## config.mk

```make
export PLATFORM = ihp-sg13g2
export DESIGN_NAME = if_id_stage
export DESIGN_NICKNAME = d
export VERILOG_FILES = /design/src/rtl/if_id_stage.sv
export SDC_FILE = /design/constraint.sdc
export NUM_CORES = 1
export LEC_CHECK = 0
export ABC_AREA = 1
export BUFFER_PORTS_ARGS = -buffer_cell sg13g2_buf_2
export CORE_MARGIN = 35
export CORE_UTILIZATION = 52
export CTS_BUF_LIST = sg13g2_buf_16
export DETAILED_ROUTE_END_ITERATION = 10
export GPL_TIMING_DRIVEN = 1
export PLACE_DENSITY = 0.93
export SLEW_MARGIN = 20
export SYNTH_ARGS = -nofsm -noshare
export SYNTH_HDL_FRONTEND = slang
export SYNTH_SLANG_ARGS = --single-unit
```

## constraint.sdc

```tcl
create_clock -name clk_i -period 4.3 [get_ports clk_i]
set_input_delay 1.075 -clock clk_i [delete_from_list [all_inputs] [get_ports clk_i]]
set_output_delay 1.075 -clock clk_i [all_outputs]
set_load 0.03 [all_outputs]
```

## src/rtl/if_id_stage.sv

```systemverilog
// Instruction-fetch stage with PC register, PC+4 adder, branch redirect and the IF/ID
// pipeline register; also counts stall and flush cycles for debug visibility.
module if_id_stage #(
    parameter logic [31:0] RESET_PC = 32'h0000_0000
) (
    input  logic        clk_i,
    input  logic        rst_i,
    input  logic        pc_write_i,
    input  logic        ifid_write_i,
    input  logic        id_flush_i,
    input  logic        pc_src_i,
    input  logic [31:0] branch_target_i,
    input  logic [31:0] instr_i,
    output logic [31:0] pc_o,
    output logic [31:0] ifid_instr_o,
    output logic [31:0] ifid_pc_plus4_o,
    output logic        ifid_valid_o,
    output logic [15:0] stall_cnt_o,
    output logic [15:0] flush_cnt_o
);

    localparam logic [31:0] RESET_PC_ALIGNED = {RESET_PC[31:2], 2'b00};

    function automatic logic [15:0] sat_inc(input logic [15:0] value);
        logic [15:0] result;
        if (value == 16'hFFFF) begin
            result = value;
        end else begin
            result = value + 16'd1;
        end
        return result;
    endfunction

    logic [31:0] r_pc;
    logic [31:0] r_ifid_instr;
    logic [31:0] r_ifid_pc_plus4;
    logic        r_ifid_valid;
    logic [15:0] r_stall_cnt;
    logic [15:0] r_flush_cnt;

    logic [31:0] w_pc_plus4;
    logic [31:0] w_pc_next;
    logic [31:0] w_ifid_instr_next;
    logic [31:0] w_ifid_pc_plus4_next;
    logic        w_ifid_valid_next;
    logic        w_stall_evt;
    logic [15:0] w_stall_cnt_next;
    logic [15:0] w_flush_cnt_next;

    assign w_pc_plus4 = r_pc + 32'd4;

    // Next-PC select: a taken branch beats a load-use stall.
    always_comb begin
        w_pc_next = r_pc;
        if (pc_src_i) begin
            w_pc_next = {branch_target_i[31:2], 2'b00};
        end else if (pc_write_i) begin
            w_pc_next = w_pc_plus4;
        end else begin
            w_pc_next = r_pc;
        end
    end

    // IF/ID next state: a flush beats both load and hold.
    always_comb begin
        w_ifid_instr_next    = r_ifid_instr;
        w_ifid_pc_plus4_next = r_ifid_pc_plus4;
        w_ifid_valid_next    = r_ifid_valid;
        if (id_flush_i) begin
            w_ifid_instr_next    = 32'h0000_0000;
            w_ifid_pc_plus4_next = 32'h0000_0000;
            w_ifid_valid_next    = 1'b0;
        end else if (ifid_write_i) begin
            w_ifid_instr_next    = instr_i;
            w_ifid_pc_plus4_next = w_pc_plus4;
            w_ifid_valid_next    = 1'b1;
        end else begin
            w_ifid_instr_next    = r_ifid_instr;
            w_ifid_pc_plus4_next = r_ifid_pc_plus4;
            w_ifid_valid_next    = r_ifid_valid;
        end
    end

    // Saturating event counters; a redirect is not a stall even with pc_write_i low.
    always_comb begin
        w_stall_evt      = ~pc_write_i & ~pc_src_i;
        w_stall_cnt_next = r_stall_cnt;
        w_flush_cnt_next = r_flush_cnt;
        if (w_stall_evt) begin
            w_stall_cnt_next = sat_inc(r_stall_cnt);
        end else begin
            w_stall_cnt_next = r_stall_cnt;
        end
        if (id_flush_i) begin
            w_flush_cnt_next = sat_inc(r_flush_cnt);
        end else begin
            w_flush_cnt_next = r_flush_cnt;
        end
    end

    // PC register.
    always_ff @(posedge clk_i or posedge rst_i) begin
        if (rst_i) begin
            r_pc <= RESET_PC_ALIGNED;
        end else begin
            r_pc <= w_pc_next;
        end
    end

    // IF/ID pipeline register.
    always_ff @(posedge clk_i or posedge rst_i) begin
        if (rst_i) begin
            r_ifid_instr    <= 32'h0000_0000;
            r_ifid_pc_plus4 <= 32'h0000_0000;
            r_ifid_valid    <= 1'b0;
        end else begin
            r_ifid_instr    <= w_ifid_instr_next;
            r_ifid_pc_plus4 <= w_ifid_pc_plus4_next;
            r_ifid_valid    <= w_ifid_valid_next;
        end
    end

    // Stall and flush counter registers.
    always_ff @(posedge clk_i or posedge rst_i) begin
        if (rst_i) begin
            r_stall_cnt <= 16'h0000;
            r_flush_cnt <= 16'h0000;
        end else begin
            r_stall_cnt <= w_stall_cnt_next;
            r_flush_cnt <= w_flush_cnt_next;
        end
    end

    assign pc_o            = r_pc;
    assign ifid_instr_o    = r_ifid_instr;
    assign ifid_pc_plus4_o = r_ifid_pc_plus4;
    assign ifid_valid_o    = r_ifid_valid;
    assign stall_cnt_o     = r_stall_cnt;
    assign flush_cnt_o     = r_flush_cnt;

endmodule

```

==> results of run 1 <==
==> cell usage in the layout (no fill, tap or decap), types with 2 or more instances in the layout <==
cell type / netlist / final
a21oi_1: 16 / 16
buf_16: 0 / 49
nor3_2: 5 / 5
nand3_1: 15 / 15
xor2_1: 8 / 8
nor2_1: 40 / 40
a22oi_1: 29 / 29
xnor2_1: 29 / 29
buf_2: 1 / 194
nor3_1: 5 / 5
dfrbpq_1: 126 / 126
nand2_1: 93 / 93
buf_1: 26 / 54
o21ai_1: 86 / 86
nor2b_1: 3 / 3
and2_1: 5 / 5
tielo: 1 / 2
inv_1: 106 / 108
nand2b_1: 4 / 4
nand4_1: 8 / 8
==> Yosys cell counts <==
cell type | n | area share (%)
nand3_1 | 15 | 1.3
nand4_1 | 8 | 0.85
nand2_2 | 1 | 0.11
buf_1 | 26 | 1.8
a22oi_1 | 29 | 3.1
nor4_1 | 1 | 0.11
a221oi_1 | 1 | 0.14
nor3_1 | 5 | 0.44
a21oi_1 | 16 | 1.4
and3_1 | 1 | 0.12
nor2b_1 | 3 | 0.27
buf_2 | 1 | 0.089
nor2_1 | 40 | 2.8
tielo | 1 | 0.071
o21ai_1 | 86 | 7.6
nand2b_1 | 4 | 0.36
xor2_1 | 8 | 1.1
dfrbpq_1 | 126 | 60
a21o_1 | 1 | 0.12
and2_1 | 5 | 0.44
inv_1 | 106 | 5.6
xnor2_1 | 29 | 4.1
nor3_2 | 5 | 0.80
nand2_1 | 93 | 6.6
==> worst paths after layout <==
check | slack [ps] | startpoint | depth (start not counted) | endpoint
setup / recovery | 1330 | pc_o[2]$_DFFE_PP0P_ | 14 | pc_o[29]$_DFFE_PP0P_
hold / removal | 290 | ifid_pc_plus4_o[12]$_DFFE_PP0P_ | 2 | ifid_pc_plus4_o[12]$_DFFE_PP0P_
setup reg to reg | 1330 | pc_o[2]$_DFFE_PP0P_ | 14 | pc_o[29]$_DFFE_PP0P_
hold reg to reg | 290 | ifid_pc_plus4_o[12]$_DFFE_PP0P_ | 2 | ifid_pc_plus4_o[12]$_DFFE_PP0P_
max in group asynchronous | 2300 | rst_i | 6 | ifid_pc_plus4_o[18]$_DFFE_PP0P_
min in group asynchronous | 1250 | rst_i | 3 | flush_cnt_o[15]$_DFFE_PP0P_
==> metrics by stage <==
step | std cells | setup WS [ps] | power, W | util [%]
6_report | 884 | 1330 | 0.00451 | 75.8
5_1_grt | 884 | 970 | 0.00464 | 75.8
4_1_cts | 884 | 1340 | 0.00454 | 75.8
3_5_place_dp | 833 | 1410 | 0.00232 | 64.1
3_3_place_gp | 833 | 1510 | 0.00230 | 64.1
2_1_floorplan | 612 | 862 | 0.00212 | -
==> registers in the layout (all words and copies together), names as in the netlist <==
signal / cells
ifid_valid_o: 1
ifid_pc_plus4_o: 31
stall_cnt_o: 16
pc_o: 30
flush_cnt_o: 16
ifid_instr_o: 32
==> worst max-delay path, stage by stage (launching register included) <==
cell and delay (ps):
dfrbpq_1 250, nand2_2 110, nor3_2 130, nand4_1 250
nor3_2 180, nand4_1 250, nor3_2 220, nand4_1 270
nor3_2 180, nand4_1 250, nor3_2 310, nand3_1 200
nand2_1 90, nand3_1 120, nand2_1 50
==> cells by family (layout without fill, tap and decap cells) <==
| family | after synthesis | count (layout) |
|---|---|---|
| buffers and inverters | 133 | 405 |
| AND/OR/NAND/NOR | 181 | 181 |
| AO/OA/AOI/OAI | 133 | 133 |
| other | 1 | 2 |
| flip-flops | 126 | 126 |
| XOR/XNOR | 37 | 37 |
==> layer usage <==
layer | global-route usage [%] | routed length (um) | up-vias
Metal5 | 0 | 0 | -
Metal4 | 0.446 | 1160 | 0
Metal3 | 12.3 | 11700 | 166
Metal2 | 22.7 | 16500 | 2490
Metal1 | - | - | 2606
==> area by class of cell <==
type | count | area [um2]
Sequential cell | 126 | 6170
Inverter | 106 | 577
Clock inverter | 2 | 10.9
Timing Repair Buffer | 248 | 2150
Tie cell | 2 | 14.5
Multi-Input combinational cell | 351 | 3260
Clock buffer | 49 | 2220
Fill cell | 730 | 4590
==> power breakdown <==
group          internal, W  switching [W]
Combinational     0.000161       0.000317
Clock              0.00165       0.000552
Sequential         0.00176      0.0000763
==> impl_results.md, run 1 <==
- Hold-fix buffer count after cts: 0
- Vias in the first global route: 5217
- Clock skew: about 13 ps
- Mapped cell area: between 0.01 and 0.015 mm2
- Critical path endpoint category: flop
- Fmax: 337 MHz
- PwrDens: ~310 mW/mm2
- CTS Buf Count: 49
- Worst Max-Slew Pin Slew: about 360 ps
- Initial DRC count: 391
- Nets: 954
- Max Transition Viols Final: 0
- Startpoint types: flop
- Status: finished with violations
- Total die area: ~0.044 mm2
- Seq/Total Area, Yosys: 60.4%
- H-tree depth: 5
- Number of diodes: 0
- DP Wirelength: between 20000 and 25000 um
- Vias: 5262
- Critical Path RT: 4460 ps
- Design area: about 0.014 mm2
- Compound-Gate Fraction of Synth Area: roughly an eighth
- Hold Slack: 289 ps
- Detail Route Antenna Nets: 0
- Max VDD drop: roughly 0.0035 V
- WP data arrival: between 3000 and 4000 ps
- Clock root cell: buf_16
- Final critical-path share of the clock period: a little under 70%
- Via density: 5.95
- Pre-antenna DRT Iters: 4
- Clock buffer depth: 3
- Tap Cells: 0
- Slew Limit Headroom: roughly 86%
- First-pass GRT wire length: 42500 um
- Area Overhead vs Synth: 41.1%
- Synthesized flop and latch total: about 130
- Post-synthesis mux area share: 0%
- Initial antenna violation count: 0
- Final GP Congestion: approximately 0.58
- Final wirelength: between 20000 and 30000 um
- RSZ-0062 raised after global routing: false
- Post-synthesis simple-gate area fraction: around 14%
- DRC violations left: 0
- Worst hold path type: reg -> reg
- Failing checks: max-fanout violations
- Post-CTS Resized: 0
- Synth warnings: 1
- CTS tree: built
- Num ports: around 200
- Total congestion overflow: 0
- Post-synthesis cell type count: 24
- Postcts setup bufs: 0
- Critical path type: reg -> reg
- Mapped Cells: approximately 600
- Final Hold Fails: 0
- Ratio of cells with drive above 1 in the final layout: between 20 and 30%
- Max-fanout violation count: 1
- Die height: between 200 and 250 um
- Initial Utilization: 53.8%
- Synth Area per Inst: between 15 and 20 um2
- Cell Area, Placed: ~0.012 mm2
- CTS Sinks: ~130
- Leakage: between 400 and 500 nW
- Worst-skew pair later-pin latency: ~280 ps
- Fin Setup TNS: 0 ps
- XOR/XNOR share of the synthesized area: under 10%
- Chip Width: 210 um
- Core area: ~0.019 mm2
- Reg clk slew, reported paths: 20 ps
- Standard-cell row count: 36
- Gr usage total: 8.58%
- Final setup viols: 0
- I/O Buffers: around 190
- Max Cap Viol: 0
- WL/cell: about 33 um
- Largest family of logic cells by synthesized area: simple AND/OR/NAND/NOR gates
- Worst-path fanout max: 8
- Largest net degree at the start of global routing: 17
- Min Clock Period, post-route: ~3000 ps
(Power assumes the default switching activity.)
==> inputs of run 2 (changes only) <==
==> constraint.sdc (replaced) <==
create_clock -name clk_i -period 3 [get_ports clk_i]
set_input_delay 0.75 -clock clk_i [delete_from_list [all_inputs] [get_ports clk_i]]
set_output_delay 0.75 -clock clk_i [all_outputs]
set_load 0.03 [all_outputs]
==> run 2 against run 1 <==
  * The run still ends with max-fanout violations unresolved
  * Register-to-register slack got worse by 1100 ps
  * Largest cell class unchanged
  * Die area did not move
  * Design area up 0.43%
  * Maximum frequency increased by 9.0%
  * First-iteration DRC count grew 4.9%
  * Critical path type unchanged
  * Critical endpoint unchanged
  * Hold slack worse by 4.6 ps
==> impl_results.md, run 2 (same netlist as run 1, synthesis figures left out) <==
- Total congestion overflow: 0
- Tap Cells: 0
- Chip Width: 210 um
- Pre-CTS WS: roughly 110 ps
- Commonest non-fill, non-tap cell in the layout: buf_2
- Num ports: about 200
- CTS tree: built
- Critical path type: reg -> reg
- Worst-path fanout max: 8
- Number of diodes: 0
- Gr usage total: 8.28%
- Crit path cell chain: nand2_2 > nor3_2 > nand4_1 > buf_2 > nor3_2 > nand4_1 > nor3_2 > nand4_1 > nor3_2 > nand4_1 > nor3_2 > buf_8 > nand3_1 > nand2_1 > nand3_1 > nand2_1
- Min Clock Period, post-route: around 2700 ps
- Max Transition Viols Final: 0
- Final setup viols: 0
- WL/cell: roughly 32 um
- Ratio of cells with drive above 1 in the final layout: 28.7%
- Core area: roughly 0.019 mm2
- First-pass GRT wire length: 40700 um
- CP top delay family: simple AND/OR/NAND/NOR gates
- Final wirelength: about 29000 um
- Initial DRC count: between 400 and 500
- Final Hold Fails: 0
- Vias in the first global route: approximately 5100
- Detail Route Antenna Nets: 0
- Worst Min Path Start: flush_cnt_o[12]$_DFFE_PP0P_
- Global Route Metal3 Usage: between 10% and 20%
- Critical path endpoint category: flop
- Max VDD drop: slightly below 0.006 V
- Largest net degree at the start of global routing: 17
- Slew Limit Headroom: between 80 and 90%
- Leakage: around 420 nW
- Reg clk slew, reported paths: 20 ps
- Failing checks: max-fanout violations
- WP data arrival: roughly 2900 ps
- Die height: around 210 um
- Clock skew: 13.1 ps
- Worst-skew pair later-pin latency: ~280 ps
- Area Overhead vs Synth: 41.7%
- PwrDens: approximately 450 mW/mm2
- Crit-path most repeated cell: nor3_2
- Status: finished with violations
- Nets: between 900 and 1000
- Startpoint types: flop
- Fillers: 752
- Clock buffer depth: 3
- Final critical-path share of the clock period: approximately 90%
- CTS Buf Count: around 50
- Pre-antenna DRT Iters: 5
- DP Wirelength: 22000 um
- CP max stage cell: dfrbpq_1
- Critical Path RT: ~3200 ps
- Initial Utilization: ~54%
- Post-CTS Resized: 0
- CP startpoint: pc_o[2]$_DFFE_PP0P_
- Clock root cell: buf_16
- CTS Sinks: ~130
- Max Cap Viol: 0
- Vias: between 5000 and 6000
- Worst R2R Start: pc_o[2]$_DFFE_PP0P_
- Sequential Area: 0.00617 mm2
- Final GP Congestion: between 0.5 and 0.6
- Multi-input gate area: around 0.0033 mm2
- Metal2 usage: 22.0%
- Standard-cell row count: 36
- Max reg flops: 32
- RSZ-0062 raised after global routing: false
- Fin Setup TNS: 0 ps
- WP buf/inv: 2
- Final worst slack: roughly 280 ps
- Via density: 5.91
- Total die area: between 0.04 and 0.05 mm2
- Initial antenna violation count: 0
- I/O Buffers: slightly below 200
- Worst hold path type: reg -> reg
- H-tree depth: 5
- DRC violations left: 0
- Fmax: 368 MHz
- Layer with the highest usage: Metal2
- GRT Metal4 Usage: 0.417%
- Commonest cells after routing, fill and taps aside: buf_2, dfrbpq_1, inv_1
- Max incr delay on CP: roughly 250 ps
- Max-fanout violation count: 1
- Worst Max-Slew Pin Slew: 251 ps
[run 2: cell types whose count changed in the layout (fill, tap and decap cells not counted), sizes merged]
cell	delta
buf	+5
[run 2: path summary, 6_finish.rpt]
path	end	slack, ps	depth (start not counted)
worst max-delay path	pc_o[29]$_DFFE_PP0P_	280	16
worst min-delay path	flush_cnt_o[12]$_DFFE_PP0P_	280	1
max in group asynchronous	pc_o[16]$_DFFE_PP0P_	1550	5
worst max register to register	pc_o[29]$_DFFE_PP0P_	280	16
worst min register to register	flush_cnt_o[12]$_DFFE_PP0P_	280	1
min in group asynchronous	ifid_instr_o[14]$_DFFE_PP0P_	740	2
[run 2: where the power goes]
group          internal [W]  switching (W)  total [W]
Clock               0.00236       0.000769    0.00313
Sequential          0.00252       0.000110    0.00263
Combinational      0.000232       0.000460   0.000692
Total               0.00511        0.00134    0.00645
[run 2: cell type report]
type | instances | area share [%]
multi-input cells | 351 | 22.5
tie cells | 2 | 0.100
inverters | 106 | 4.00
repair buffers | 253 | 15.3
flip-flops and latches | 126 | 42.6
clock buffers | 49 | 15.4
clock inverters | 2 | 0.0752
[run 2: repair_timing]
item	in CTS	in global routing
setup buffers	0	3
setup endpoints to repair	0	14
hold buffers	0	0
endpoints found under the hold margin	0	0
[run 2: metal layers]
layer	share of wire [%]	vias up	wire length, um
Metal5	0	-	0
Metal4	4.4	0	1260
Metal3	40	166	11500
Metal2	55	2472	15900
Metal1	-	2615	-
[run 2: metrics by stage]
step                hold WS (ps)  total power (W)  std cells  cell area (um2)  util [%]
finish                       284          0.00645        889            14500      76.2
global route                 300          0.00663        889            14500      76.2
CTS                          287          0.00647        886            14400      75.9
detailed placement           281          0.00333        835            12200      64.2
global placement             278          0.00331        835            12200      64.2
floorplan                    353          0.00303        612            10200         -
==> inputs of run 3 (changes only) <==
--- a/config.mk
+++ b/config.mk
@@ -11,7 +11,7 @@
 export CORE_UTILIZATION = 52
 export CTS_BUF_LIST = sg13g2_buf_16
 export DETAILED_ROUTE_END_ITERATION = 10
-export GPL_TIMING_DRIVEN = 1
+export GPL_TIMING_DRIVEN = 0
 export PLACE_DENSITY = 0.93
 export SLEW_MARGIN = 20
 export SYNTH_ARGS = -nofsm -noshare
==> constraint.sdc (replaced) <==
create_clock -name clk_i -period 2.85 [get_ports clk_i]
set_input_delay 0.7125 -clock clk_i [delete_from_list [all_inputs] [get_ports clk_i]]
set_output_delay 0.7125 -clock clk_i [all_outputs]
set_load 0.03 [all_outputs]
==> run 3 against run 2 <==
  * Power up 5.2%
  * Clock skew fell by 3.6 ps
  * Non-clock buffer count up 19
  * Via count down 0.17%
  * Critical path depth is the same
  * Sequential cell count unchanged
  * Maximum frequency is 3.5% higher
  * The flow still finishes with violations (max-fanout violations)
  * Clock power up 5%
  * Clock-buffer cell count did not move
  * Hold slack improved by 2.3 ps
  * Register-to-register slack lost 60 ps
  * Sequential share of layout area decreased by 0.39 points
==> impl_results.md, run 3 (same netlist as run 1, synthesis figures left out) <==
- Nets: about 1000
- Final setup viols: 0
- Ratio of cells with drive above 1 in the final layout: between 20% and 30%
- Wire length on Metal3: roughly 12000 um
- CTS Buf Count: slightly below 50
- Initial Utilization: 53.8%
- Failing checks: max-fanout violations
- Highest routed layer: Metal4
- Via density: between 5 and 6
- Detail Route Antenna Nets: 0
- Layout Cells excl Fill: a little over 900
- Commonest cells after routing, fill and taps aside: buf_2, dfrbpq_1, inv_1
- R2r endpoint: pc_o[29]$_DFFE_PP0P_
- Critical Path RT: approximately 3000 ps
- Startpoint types: flop
- Total die area: 0.0442 mm2
- Final GP Congestion: between 0.5 and 0.6
- Chip Width: between 200 and 250 um
- Leakage: slightly above 400 nW
- Number of diodes: 0
- Status: finished with violations
- Largest net degree at the start of global routing: 17
- Critical Path End: pc_o[29]$_DFFE_PP0P_
- Initial antenna violation count: 0
- Max reg flops: 32
- Total congestion overflow: 0
- Commonest non-fill, non-tap cell in the layout: buf_2
- WL/cell: 32.2 um
- Vias: ~5200
- Clock buffer depth: 3
- RSZ-0062 raised after global routing: false
- CP startpoint: pc_o[2]$_DFFE_PP0P_
- Critical path endpoint category: flop
- DP Wirelength: around 23000 um
- Routed length on Metal2: 16200 um
- Tap Cells: 0
- H-tree depth: 5
- I/O Buffers: ~190
- Min Clock Period, post-route: approximately 2600 ps
- Post-layout util: approximately three quarters
- Die height: ~210 um
- Core area: 0.0190 mm2
- FF-to-FF setup slack: approximately 220 ps
- CTS Sinks: 126
- Pre-antenna DRT Iters: 4
- Fin Setup TNS: 0 ps
- First-pass GRT wire length: about 42000 um
- Final critical-path share of the clock period: between 90% and 100%
- Final Hold Fails: 0
- WP data arrival: between 2000 and 3000 ps
- Hold-fix buffer count after cts: 0
- Clock root cell: buf_16
- Clock skew: 9.50 ps
- Inst Count DP: 848
- Reg clk slew, reported paths: roughly 20 ps
- Max Cap Viol: 0
- Worst hold path type: reg -> reg
- Initial DRC count: about 350
- Area Overhead vs Synth: 43.0%
- Worst Max-Slew Pin Slew: between 200 and 300 ps
- DRC violations left: 0
- Hold Slack: 287 ps
- Slew Limit Headroom: about nine tenths
- Max Transition Viols Final: 0
- Worst R2R Start: pc_o[2]$_DFFE_PP0P_
- Fmax: 380 MHz
- Max-fanout violation count: 1
- CTS tree: built
- Vias in the first global route: roughly 5300
- Worst reg2reg path depth: 16
- PwrDens: approximately 460 mW/mm2
- Standard-cell row count: 36
- WL Metal4: about 1000 um
- Gr usage total: between 8 and 9%
- Worst-skew pair later-pin latency: ~280 ps
- Final wirelength: a little under 30000 um
- Critical path type: reg -> reg
- Worst-path fanout max: 7
- Max VDD drop: 0.00667 V
- Num ports: between 150 and 200
run 3: cell count changes in the layout (fill, tap and decap cells not counted), sizes merged:
cell and delta:
buf +19
run 3: stage by stage:
| stage | power [W] | instance area (um2) | worst slack [ps] |
|---|---|---|---|
| 6_report | 0.00679 | 14600 | 221 |
| 5_1_grt | 0.00697 | 14600 | 77.7 |
| 4_1_cts | 0.00681 | 14600 | 36.2 |
| 3_5_place_dp | 0.00351 | 12300 | -177 |
| 3_3_place_gp | 0.00348 | 12000 | -14.2 |
| 2_1_floorplan | 0.00319 | 10200 | 427 |
run 3: routing by layer:
metal,global-route usage [%],vias to the layer above
Metal5,0,-
Metal4,0.271,0
Metal3,12.6,144
Metal2,22.2,2440
Metal1,-,2660
run 3: worst max-delay path, cell delays in order, from the launching register on:
cell and delay, ps:
dfrbpq_1 260, nand2_2 120, nor3_2 150, nand4_1 190, nor3_2 170, nand4_1 120
buf_2 120, nor3_2 170, nand4_1 230, nor3_2 160, nand4_1 200, nor3_2 150
buf_8 110, nand3_1 120, nand2_1 90, nand3_1 100, nand2_1 60
run 3: area by class of cell:
class | instances | area (um2)
Sequential cell | 126 | 6170
Fill cell | 760 | 4400
Multi-Input combinational cell | 351 | 3260
Clock buffer | 49 | 2220
Timing Repair Buffer | 245 | 2150
Inverter | 106 | 579
Buffer | 27 | 198
Tie cell | 2 | 14.5
Clock inverter | 2 | 10.9
run 3: repair_timing:
item	CTS	global route
setup buffers	4	5
gates resized for setup	0	0
endpoints found under the setup margin	14	14
pin swaps	5	4
endpoints found under the hold margin	0	0
run 3: power breakdown:
group	internal, W	switching (W)
logic	0.000246	0.000485
clock network	0.00249	0.000802
registers	0.00265	0.000113
total	0.00539	0.00140
run 3: worst min-delay path by stage:
| stage | start | end | slack (ps) | depth (start not counted) |
|---|---|---|---|---|
| finish | ifid_pc_plus4_o[12]$_DFFE_PP0P_ | ifid_pc_plus4_o[12]$_DFFE_PP0P_ | 290 | 2 |
| global route | flush_cnt_o[12]$_DFFE_PP0P_ | flush_cnt_o[12]$_DFFE_PP0P_ | 300 | 1 |
| CTS | flush_cnt_o[12]$_DFFE_PP0P_ | flush_cnt_o[12]$_DFFE_PP0P_ | 290 | 1 |
| detailed placement | flush_cnt_o[13]$_DFFE_PP0P_ | flush_cnt_o[13]$_DFFE_PP0P_ | 280 | 1 |
| global placement | flush_cnt_o[12]$_DFFE_PP0P_ | flush_cnt_o[12]$_DFFE_PP0P_ | 280 | 1 |
| floorplan | flush_cnt_o[13]$_DFFE_PP0P_ | flush_cnt_o[13]$_DFFE_PP0P_ | 350 | 1 |
